<file path="config.mk">
export PLATFORM = asap7
export DESIGN_NAME = conditional_unit
export DESIGN_NICKNAME = d
export VERILOG_FILES = /design/src/rtl/conditional_unit.sv
export SDC_FILE = /design/constraint.sdc
export NUM_CORES = 1
export LEC_CHECK = 0
export BUFFER_PORTS_ARGS = -buffer_cell BUFx2_ASAP7_75t_R
export CAP_MARGIN = 20
export CORE_AREA = 3 3 7.1 7.3
export CORNER = TC
export CTS_CLUSTER_SIZE = 24
export DETAILED_ROUTE_END_ITERATION = 12
export DIE_AREA = 0 0 10.1 10.3
export HOLD_SLACK_MARGIN = 10.0
export REMOVE_ABC_BUFFERS = 1
export SETUP_SLACK_MARGIN = 40.0
export SKIP_LAST_GASP = 1
export SYNTH_ARGS = -nofsm -noshare
export SYNTH_HDL_FRONTEND = slang
export SYNTH_SLANG_ARGS = --single-unit
export TNS_END_PERCENT = 50
</file>
<file path="constraint.sdc">
# times in ps, capacitances in fF
create_clock -name clk -period 170 [get_ports clk]
set_input_delay 51 -clock clk [delete_from_list [all_inputs] [get_ports clk]]
set_output_delay 51 -clock clk [all_outputs]
set_load 2 [all_outputs]
</file>
<file path="src/rtl/conditional_unit.sv">
`default_nettype none
// ============================================================================
//  Module      : conditional_unit
//  Description : Execute-stage condition check (AL/EQ) and NZCV flag merge
//                with a registered copy of the resulting flags.
//  Revision    : 1.0 - initial release
// ============================================================================
module conditional_unit (
    input  logic       clk,
    input  logic       rst,
    input  logic       Cond,
    input  logic [3:0] Flags,
    input  logic [3:0] ALUFlags,
    input  logic [1:0] FlagsWrite,
    output logic       CondEx,
    output logic [3:0] FlagsNext,
    output logic [3:0] FlagsQ
);

    localparam int unsigned c_FLAG_Z = 2;

    logic       cond_ex_w;
    logic       write_nz_w;
    logic       write_cv_w;
    logic [3:0] flags_d;
    logic [3:0] flags_q;

    // AL always passes; EQ passes only when Z is set.
    always_comb begin
        cond_ex_w = 1'b1;
        if (Cond) begin
            cond_ex_w = Flags[c_FLAG_Z];
        end
    end

    assign write_nz_w = FlagsWrite[1] & cond_ex_w;
    assign write_cv_w = FlagsWrite[0] & cond_ex_w;

    // Unselected ALU groups are never routed, so X on them cannot leak out.
    always_comb begin
        flags_d      = Flags;
        if (write_nz_w) begin
            flags_d[3:2] = ALUFlags[3:2];
        end
        if (write_cv_w) begin
            flags_d[1:0] = ALUFlags[1:0];
        end
    end

    always_ff @(posedge clk) begin
        if (rst) begin
            flags_q <= 4'b0000;
        end else begin
            flags_q <= flags_d;
        end
    end

    assign CondEx    = cond_ex_w;
    assign FlagsNext = flags_d;
    assign FlagsQ    = flags_q;

endmodule
`default_nettype wire

</file>
==> metrics.yaml, run 1 <==
placed_design:
  pre_cts_slack_ps: -42.6
  dpl.hpwl_um: 113
  placed_area_sq_um: 6.23
  gp_congestion: 0.445
  dp_cells: 85
  io_buffers: 21
power_and_ir_drop:
  power.switching_uw: 24.7
  p_clk_share_pct: 28.7
  p_comb_share_pct: 40.4
  p_total_uw: 99.3
  pwr_density_cell_nw_per_um2: 13300
  p_sw_share_pct: 24.9
  ir_drop_v: 0.00283
  seqPwrFrac_pct: 30.8
  leakagePower_nw: 7.10
  p_int_uw: 74.5
cts:
  cts.clk_slew.worst_paths_ps: 9
  tritoncts: "built"
  numCtsBuffers: 3
  htreeDepth: 1
  cts_max_path_buffers: 2
  hold_buffers: 0
  cts_num_sinks: 4
  cts_root_buf: "BUFx2"
sta:
  fin_ws_ps: -29.3
  tightest_slew_ps: 38.9
  period_share_pct: 117
  rsz0062_at_grt: "yes"
  finalHoldViolCount: 0
  setup_viol: 4
  fin_crit_ps: 199
  maxSlewViolCount: 0
  fmax_ghz: 5.02
  max_slew_margin_pct: 87.8
detailed_routing:
  routed_wl_um: 120
  drc: 0
  drtIter0Drc: 5
  viasPerCell: 3.72
  ant_nets: 0
  wl_per_cell_um: 1.35
  firstDrtPassIters: 2
  vias: 331
run:
  maxCapViolations: 0
layout:
  multi_input_area_sq_um: 1.66
  drive_gt1_share_pct: 76.3
  regArea_sq_um: 1.17
  diodes: 0
  layoutNonFillerInstCount: 89
  final_util_pct: 45.4
  fin_area_sq_um: 7.45
  largest_reg_flops: 4
  nets: 74
  synthToLayoutAreaGrowth_pct: 132
  fill_cells: 93
logic_synthesis:
  netlist_area_sq_um: 3.21
  syn_inst: 27
  yosysSeqAreaShare_pct: 36.4
  ys_ff_latch: 4
  synth_cell_types: 11
  yosysWarnings: 1
  avgSynthCellArea_sq_um: 0.119
grt:
  grt_pass1_wl_um: 172
  track_usage_pct: 1.49
  globalRouteOverflowTotal: 0
  grt_pass1_vias: 343
  grt_max_degree: 7
min_path:
  hp-class: "in -> reg"
critical_path:
  cp-start-kind: "input port"
  critPathArrivalTime_ps: 148
  path_class: "in -> out"
  worstPathRequired_ps: 119
  end_kind: "output pin"
  worstPathMaxFanout: 5
run_status:
  outcome: "finished with violations"
  violations: "negative setup slack"
floorplanning:
  core_area_sq_um: 16.4
  rows: 15
  ioPinCount: 22
  die-area_sq_um: 104
  initial_core_util_pct: 19.6
  die_y_um: 10.3
  dieWidth_um: 10.1
-- per-stage QoR --
stage                     setup TNS (ps)  hold slack, ps
after floorplan                        0            74.1
after global placement              -198            92.4
after detailed placement            -203            93.6
after CTS                           -102            56.3
after global routing                -112            56.8
final                               -101            55.8
-- path summary, 6_finish.rpt --
check                 start              endpoint  slack (ps)  cells after the start
worst max-delay path   Cond          FlagsNext[1]         -29                      5
worst min-delay path    rst  FlagsQ[3]$_SDFF_PP0_          56                      3
-- per-layer routing --
metal / routed length [um] / track usage, % / share of wire (%) / vias up
M4: 33 / 2.44 / 28 / 14
M1: - / - / - / 150
M6: 0 / 0 / 0 / 0
M5: 10 / 1.06 / 8.3 / 0
M3: 50 / 2.52 / 42 / 24
M7: 0 / 0 / 0 / -
M2: 26 / 1.57 / 22 / 143
-- power by group through the flow --
stage | registers [mW] | logic, mW | clock network, mW
final | 0.0306 | 0.0402 | 0.0285
after detailed placement | 0.0312 | 0.0319 | 0
after floorplan | 0.0311 | 0.0144 | 0
after global routing | 0.0306 | 0.0420 | 0.0301
after CTS | 0.0306 | 0.0408 | 0.0287
after global placement | 0.0311 | 0.0318 | 0
-- cell type report --
| class | instances | share of cell area [%] |
|---|---|---|
| sequential | 4 | 15.7 |
| inverter | 8 | 5.87 |
| tap | 30 | 11.7 |
| timing repair buffer | 29 | 41.5 |
| multi-input combinational | 15 | 22.3 |
| clock buffer | 3 | 2.94 |
-- placed cells by master, fill, tap and decap left out --
cell type  instances
AND2x4             3
BUFx3             13
OA21x2             1
OAI21x1            1
BUFx6f             5
AND2x2             1
INVx1              6
DFFHQNx1           4
AO21x1             2
AO21x2             3
BUFx12f            2
NAND2x1            1
INVx3              1
INVx5              1
BUFx4f             1
BUFx2             11
OA211x2            3
-- kinds of logic (layout without fill, tap and decap cells) --
kind of cell	count (synthesis)	in the layout	synth area share, %
AOI/OAI and AO/OA	10	10	32.7
buffers and inverters	8	40	11.8
and+or+nand+nor	5	5	19.1
DFF	4	4	36.4
-- worst max-delay path, cell delays in order --
cell and delay [ps]:
BUFx12f 13, INVx5 6, OA211x2 30, AO21x2 29
BUFx6f 18
-- cells in the mapped netlist --
library cell  count  area [sq um]
AND2x2            1        0.0875
AND2x4            3         0.437
AO21x1            2         0.175
AO21x2            3         0.306
DFFHQNx1          4          1.17
INVx1             7         0.306
INVx3             1        0.0729
NAND2x1           1        0.0875
OA211x2           3         0.350
OA21x2            1         0.102
OAI21x1           1         0.117
-- timing repair --
item                                    in CTS  in global routing
endpoints found under the setup margin      13                 13
gates resized for setup                     29                  1
pin swaps                                    4                  2
setup buffers                                1                  0
Power figures use the tool's default switching activity.
==> run 2, diff against run 1 <==
--- a/config.mk
+++ b/config.mk
@@ -13,6 +13,7 @@
 export DETAILED_ROUTE_END_ITERATION = 12
 export DIE_AREA = 0 0 10.1 10.3
 export HOLD_SLACK_MARGIN = 10.0
+export MAX_ROUTING_LAYER = M5
 export REMOVE_ABC_BUFFERS = 1
 export SETUP_SLACK_MARGIN = 40.0
 export SKIP_LAST_GASP = 1
==> run 2 against run 1 <==
Against the previous run: the flow still finishes with violations (negative setup slack); die area is the same; cell area is the same; worst setup slack lost 0.098 ps.
==> metrics.yaml, run 2 (same netlist as run 1, synthesis figures left out) <==
run_status:
  outcome: "finished with violations"
  violations: "negative setup slack"
floorplanning:
  core_area_sq_um: 16.4
  initial_core_util_pct: 19.6
  dieWidth_um: 10.1
  rows: 15
  die-area_sq_um: 104
  die_y_um: 10.3
  ioPinCount: 22
critical_path:
  path_class: "in -> out"
  worstPathRequired_ps: 119
  critPathArrivalTime_ps: 148
  end_kind: "output pin"
  cp-start-kind: "input port"
  worstPathMaxFanout: 5
power_and_ir_drop:
  pwr_density_cell_nw_per_um2: 13300
  leakagePower_nw: 7.10
  ir_drop_v: 0.00283
  p_total_uw: 99.0
detailed_routing:
  drtIter0Drc: 8
  vias: 334
  drc: 0
  wl_per_cell_um: 1.35
  ant_nets: 0
  viasPerCell: 3.75
  firstDrtPassIters: 2
  routed_wl_um: 120
run:
  maxCapViolations: 0
sta:
  setup_viol: 4
  rsz0062_at_grt: "yes"
  finalSetupTns_ps: -101
  maxSlewViolCount: 0
  period_share_pct: 117
  max_slew_margin_pct: 87.8
  fin_crit_ps: 199
  fin_ws_ps: -29.4
  fmax_ghz: 5.01
  tightest_slew_ps: 39.0
  finalHoldViolCount: 0
layout:
  nets: 74
  final_util_pct: 45.4
  drive_gt1_share_pct: 76.3
  most-common-layout-cells: "BUFx3, BUFx2, INVx1, BUFx6f, DFFHQNx1"
  layoutNonFillerInstCount: 89
  final_common_cell: "BUFx3"
  fill_cells: 93
  diodes: 0
  synthToLayoutAreaGrowth_pct: 132
  largest_reg_flops: 4
cts:
  hold_buffers: 0
  cts_num_sinks: 4
  numCtsBuffers: 3
  cts.clk_slew.worst_paths_ps: 9
  cts_max_path_buffers: 2
  htreeDepth: 1
  cts_root_buf: "BUFx2"
  tritoncts: "built"
grt:
  grt_pass1_vias: 335
  grt_pass1_wl_um: 174
  globalRouteOverflowTotal: 0
  grt_max_degree: 7
  track_usage_pct: 1.93
min_path:
  holdPathStages: 3
  hp-class: "in -> reg"
  hold_path_end: "FlagsQ[3]$_SDFF_PP0_"
  worst_hold_startpoint: "rst"
placed_design:
  dp_cells: 85
  io_buffers: 21
  pre_cts_slack_ps: -42.7
  gp_congestion: 0.473
  dpl.hpwl_um: 113
run 2: cell counts in the layout (fill, tap and decap cells not counted):
Identical to the previous run, type by type.
run 2: final cells by class:
type	instances	area (sq um)	area share (%)
multi-input cells	15	1.66	22.3
inverters	8	0.437	5.87
clock buffers	3	0.219	2.94
flip-flops and latches	4	1.17	15.7
well taps	30	0.875	11.7
repair buffers	29	3.09	41.5
run 2: worst max-delay path, stage by stage:
cell	delay, ps
BUFx12f	13
INVx5	6
OA211x2	30
AO21x2	29
BUFx6f	18
run 2: per-layer routing:
metal	vias up	GRT usage, %	routed length [um]
M2	144	2.04	34
M1	150	-	-
M5	0	0.950	9
M3	24	2.61	51
M7	-	-	0
M6	0	-	0
M4	16	1.89	24
run 2: power by group:
part	switching (mW)	internal, mW
logic	0.0134	0.0267
clock network	0.0106	0.0177
registers	0.000485	0.0301
total	0.0245	0.0745
run 2: timing repair:
action                     4_1_cts  5_1_grt
setup endpoints to repair       13       13
gates resized for setup         29        1
setup buffers                    1        0
pin swaps                        4        2
run 2: how the worst max path moves through the flow:
stage	from	cells after the start	to	slack (ps)
final	Cond	5	FlagsNext[1]	-29
after global routing	Cond	5	FlagsNext[1]	-32
after CTS	Cond	5	FlagsNext[1]	-30
after detailed placement	Cond	5	FlagsNext[1]	-43
after global placement	Cond	5	FlagsNext[1]	-42
after floorplan	Cond	3	FlagsNext[0]	2
run 2: metrics by stage:
step           instance area, sq um  hold slack [ps]
2_1_floorplan                  3.21             74.1
3_3_place_gp                   6.23             92.4
3_5_place_dp                   6.23             93.6
4_1_cts                        7.44             56.3
5_1_grt                        7.45             56.8
6_report                       7.45             56.1
==> run 3, diff against run 2 <==
--- a/config.mk
+++ b/config.mk
@@ -9,6 +9,7 @@
 export CAP_MARGIN = 20
 export CORE_AREA = 3 3 7.1 7.3
 export CORNER = TC
+export CTS_BUF_LIST = BUFx16f_ASAP7_75t_R
 export CTS_CLUSTER_SIZE = 24
 export DETAILED_ROUTE_END_ITERATION = 12
 export DIE_AREA = 0 0 10.1 10.3
==> run 3 against run 2 <==
Against the previous run: the run still ends with negative setup slack unresolved; clock power grew to 5.0 times the previous value; final cell count is the same; sequential power is essentially flat; critical path depth is the same; fmax is essentially flat; non-clock buffer count is the same; die area is the same; worst setup slack is essentially flat; first-iteration DRC count grew 88%; largest power group is now clock.
==> metrics.yaml, run 3 (same netlist as run 1, synthesis figures left out) <==
critical_path:
  critPathBufInv: 3
  crit_family: "compound AO/OA/AOI/OAI gates"
  cp_cell_sequence: "BUFx12f, INVx5, OA211x2, AO21x2, BUFx6f"
  path_class: "in -> out"
  end_kind: "output pin"
  cp-start-kind: "input port"
  worst_path_largest_cell_delay_ps: 30
  crit_cells: 5
  critPathArrivalTime_ps: 148
  worstPathMaxFanout: 5
  cpMaxStageDelayCell: "OA211x2"
  worstPathRequired_ps: 119
layout:
  drive_gt1_share_pct: 76.3
  fin_area_sq_um: 8.19
  nets: 74
  most-common-layout-cells: "BUFx3, BUFx2, INVx1, BUFx6f, DFFHQNx1"
  synthToLayoutAreaGrowth_pct: 155
  final_common_cell: "BUFx3"
  largest_reg_flops: 4
  diodes: 0
  fill_cells: 94
  layoutNonFillerInstCount: 89
detailed_routing:
  firstDrtPassIters: 2
  wl_per_cell_um: 1.35
  drc: 0
  drtIter0Drc: 15
  viasPerCell: 3.75
  ant_nets: 0
  routed_wl_um: 120
  vias: 334
power_and_ir_drop:
  pwr_density_cell_nw_per_um2: 26000
  leakagePower_nw: 8.43
  ir_drop_v: 0.00814
placed_design:
  placed_area_sq_um: 6.23
  dpl.hpwl_um: 113
  io_buffers: 21
  dp_cells: 85
  gp_congestion: 0.473
min_path:
  hold_path_end: "FlagsQ[3]$_SDFF_PP0_"
  hp-class: "in -> reg"
  holdPathStages: 3
  worst_hold_startpoint: "rst"
sta:
  setup_viol: 4
  period_share_pct: 117
  tightest_slew_ps: 38.6
  maxSlewViolCount: 0
  fmax_ghz: 5.01
  rsz0062_at_grt: "yes"
  fin_ws_ps: -29.4
  fin_crit_ps: 199
  finalSetupTns_ps: -102
  finalHoldViolCount: 0
  max_slew_margin_pct: 87.9
cts:
  htreeDepth: 1
  numCtsBuffers: 3
  cts.clk_slew.worst_paths_ps: 6
  hold_buffers: 0
  cts_num_sinks: 4
  cts_root_buf: "BUFx16f"
  cts_max_path_buffers: 2
  tritoncts: "built"
grt:
  globalRouteOverflowTotal: 0
  grt_pass1_vias: 336
  grt_pass1_wl_um: 177
  track_usage_pct: 1.97
  grt_max_degree: 7
floorplanning:
  die-area_sq_um: 104
  rows: 15
  dieWidth_um: 10.1
  die_y_um: 10.3
  ioPinCount: 22
  initial_core_util_pct: 19.6
  core_area_sq_um: 16.4
run:
  maxCapViolations: 0
run_status:
  violations: "negative setup slack"
  outcome: "finished with violations"
==> run 3: changes by cell type in the layout (fill, tap and decap cells not counted) <==
| cell | previous run | this run |
|---|---|---|
| BUFx2 | 11 | 8 |
| BUFx16f | 0 | 3 |
==> run 3: cell type report <==
cell class | count | area, sq um | share of cell area, %
multi-input cells | 15 | 1.66 | 20.3
inverters | 8 | 0.437 | 5.34
well taps | 30 | 0.875 | 10.7
clock buffers | 3 | 0.962 | 11.7
flip-flops and latches | 4 | 1.17 | 14.2
repair buffers | 29 | 3.09 | 37.7
==> run 3: worst max-delay path by stage <==
stage / start / to / slack, ps
final: Cond / FlagsNext[1] / -29
after detailed placement: Cond / FlagsNext[1] / -43
after CTS: Cond / FlagsNext[1] / -30
after floorplan: Cond / FlagsNext[0] / 2
after global placement: Cond / FlagsNext[1] / -42
after global routing: Cond / FlagsNext[1] / -32
==> run 3: stage by stage <==
| stage | hold slack (ps) | total power, mW | util, % | setup WS [ps] |
|---|---|---|---|---|
| 6_report | 57.4 | 0.213 | 50.0 | -29.4 |
| 5_1_grt | 59.4 | 0.219 | 50.0 | -32.3 |
| 4_1_cts | 57.6 | 0.215 | 49.9 | -30.1 |
| 3_5_place_dp | 93.6 | 0.0630 | 38.0 | -42.7 |
| 3_3_place_gp | 92.4 | 0.0629 | 38.0 | -42.1 |
| 2_1_floorplan | 74.1 | 0.0456 | - | 2.11 |
==> run 3: metal layers <==
metal	GRT usage (%)	routed length (um)	share of wire, %
M2	2.21	36	30
M3	2.58	50	42
M4	1.96	23	19
M5	0.874	10	8.3
M6	-	0	0
M7	-	0	0
==> run 3: timing repair <==
| action | CTS | global route |
|---|---|---|
| resized for setup | 29 | 1 |
| setup endpoints to repair | 13 | 13 |
| setup buffers | 1 | 0 |
| pin swaps | 4 | 2 |
==> run 3: worst min-delay path, delay by kind of cell <==
family | cells | cell delay [ps]
buffers and inverters | 2 | 27
and+or+nand+nor | 1 | 24
==> run 3: report_power, final <==
part           leakage, nW  internal [mW]  switching [mW]
clock                 1.53          0.121          0.0209
sequential           0.909         0.0303        0.000485
combinational         5.99         0.0267          0.0135
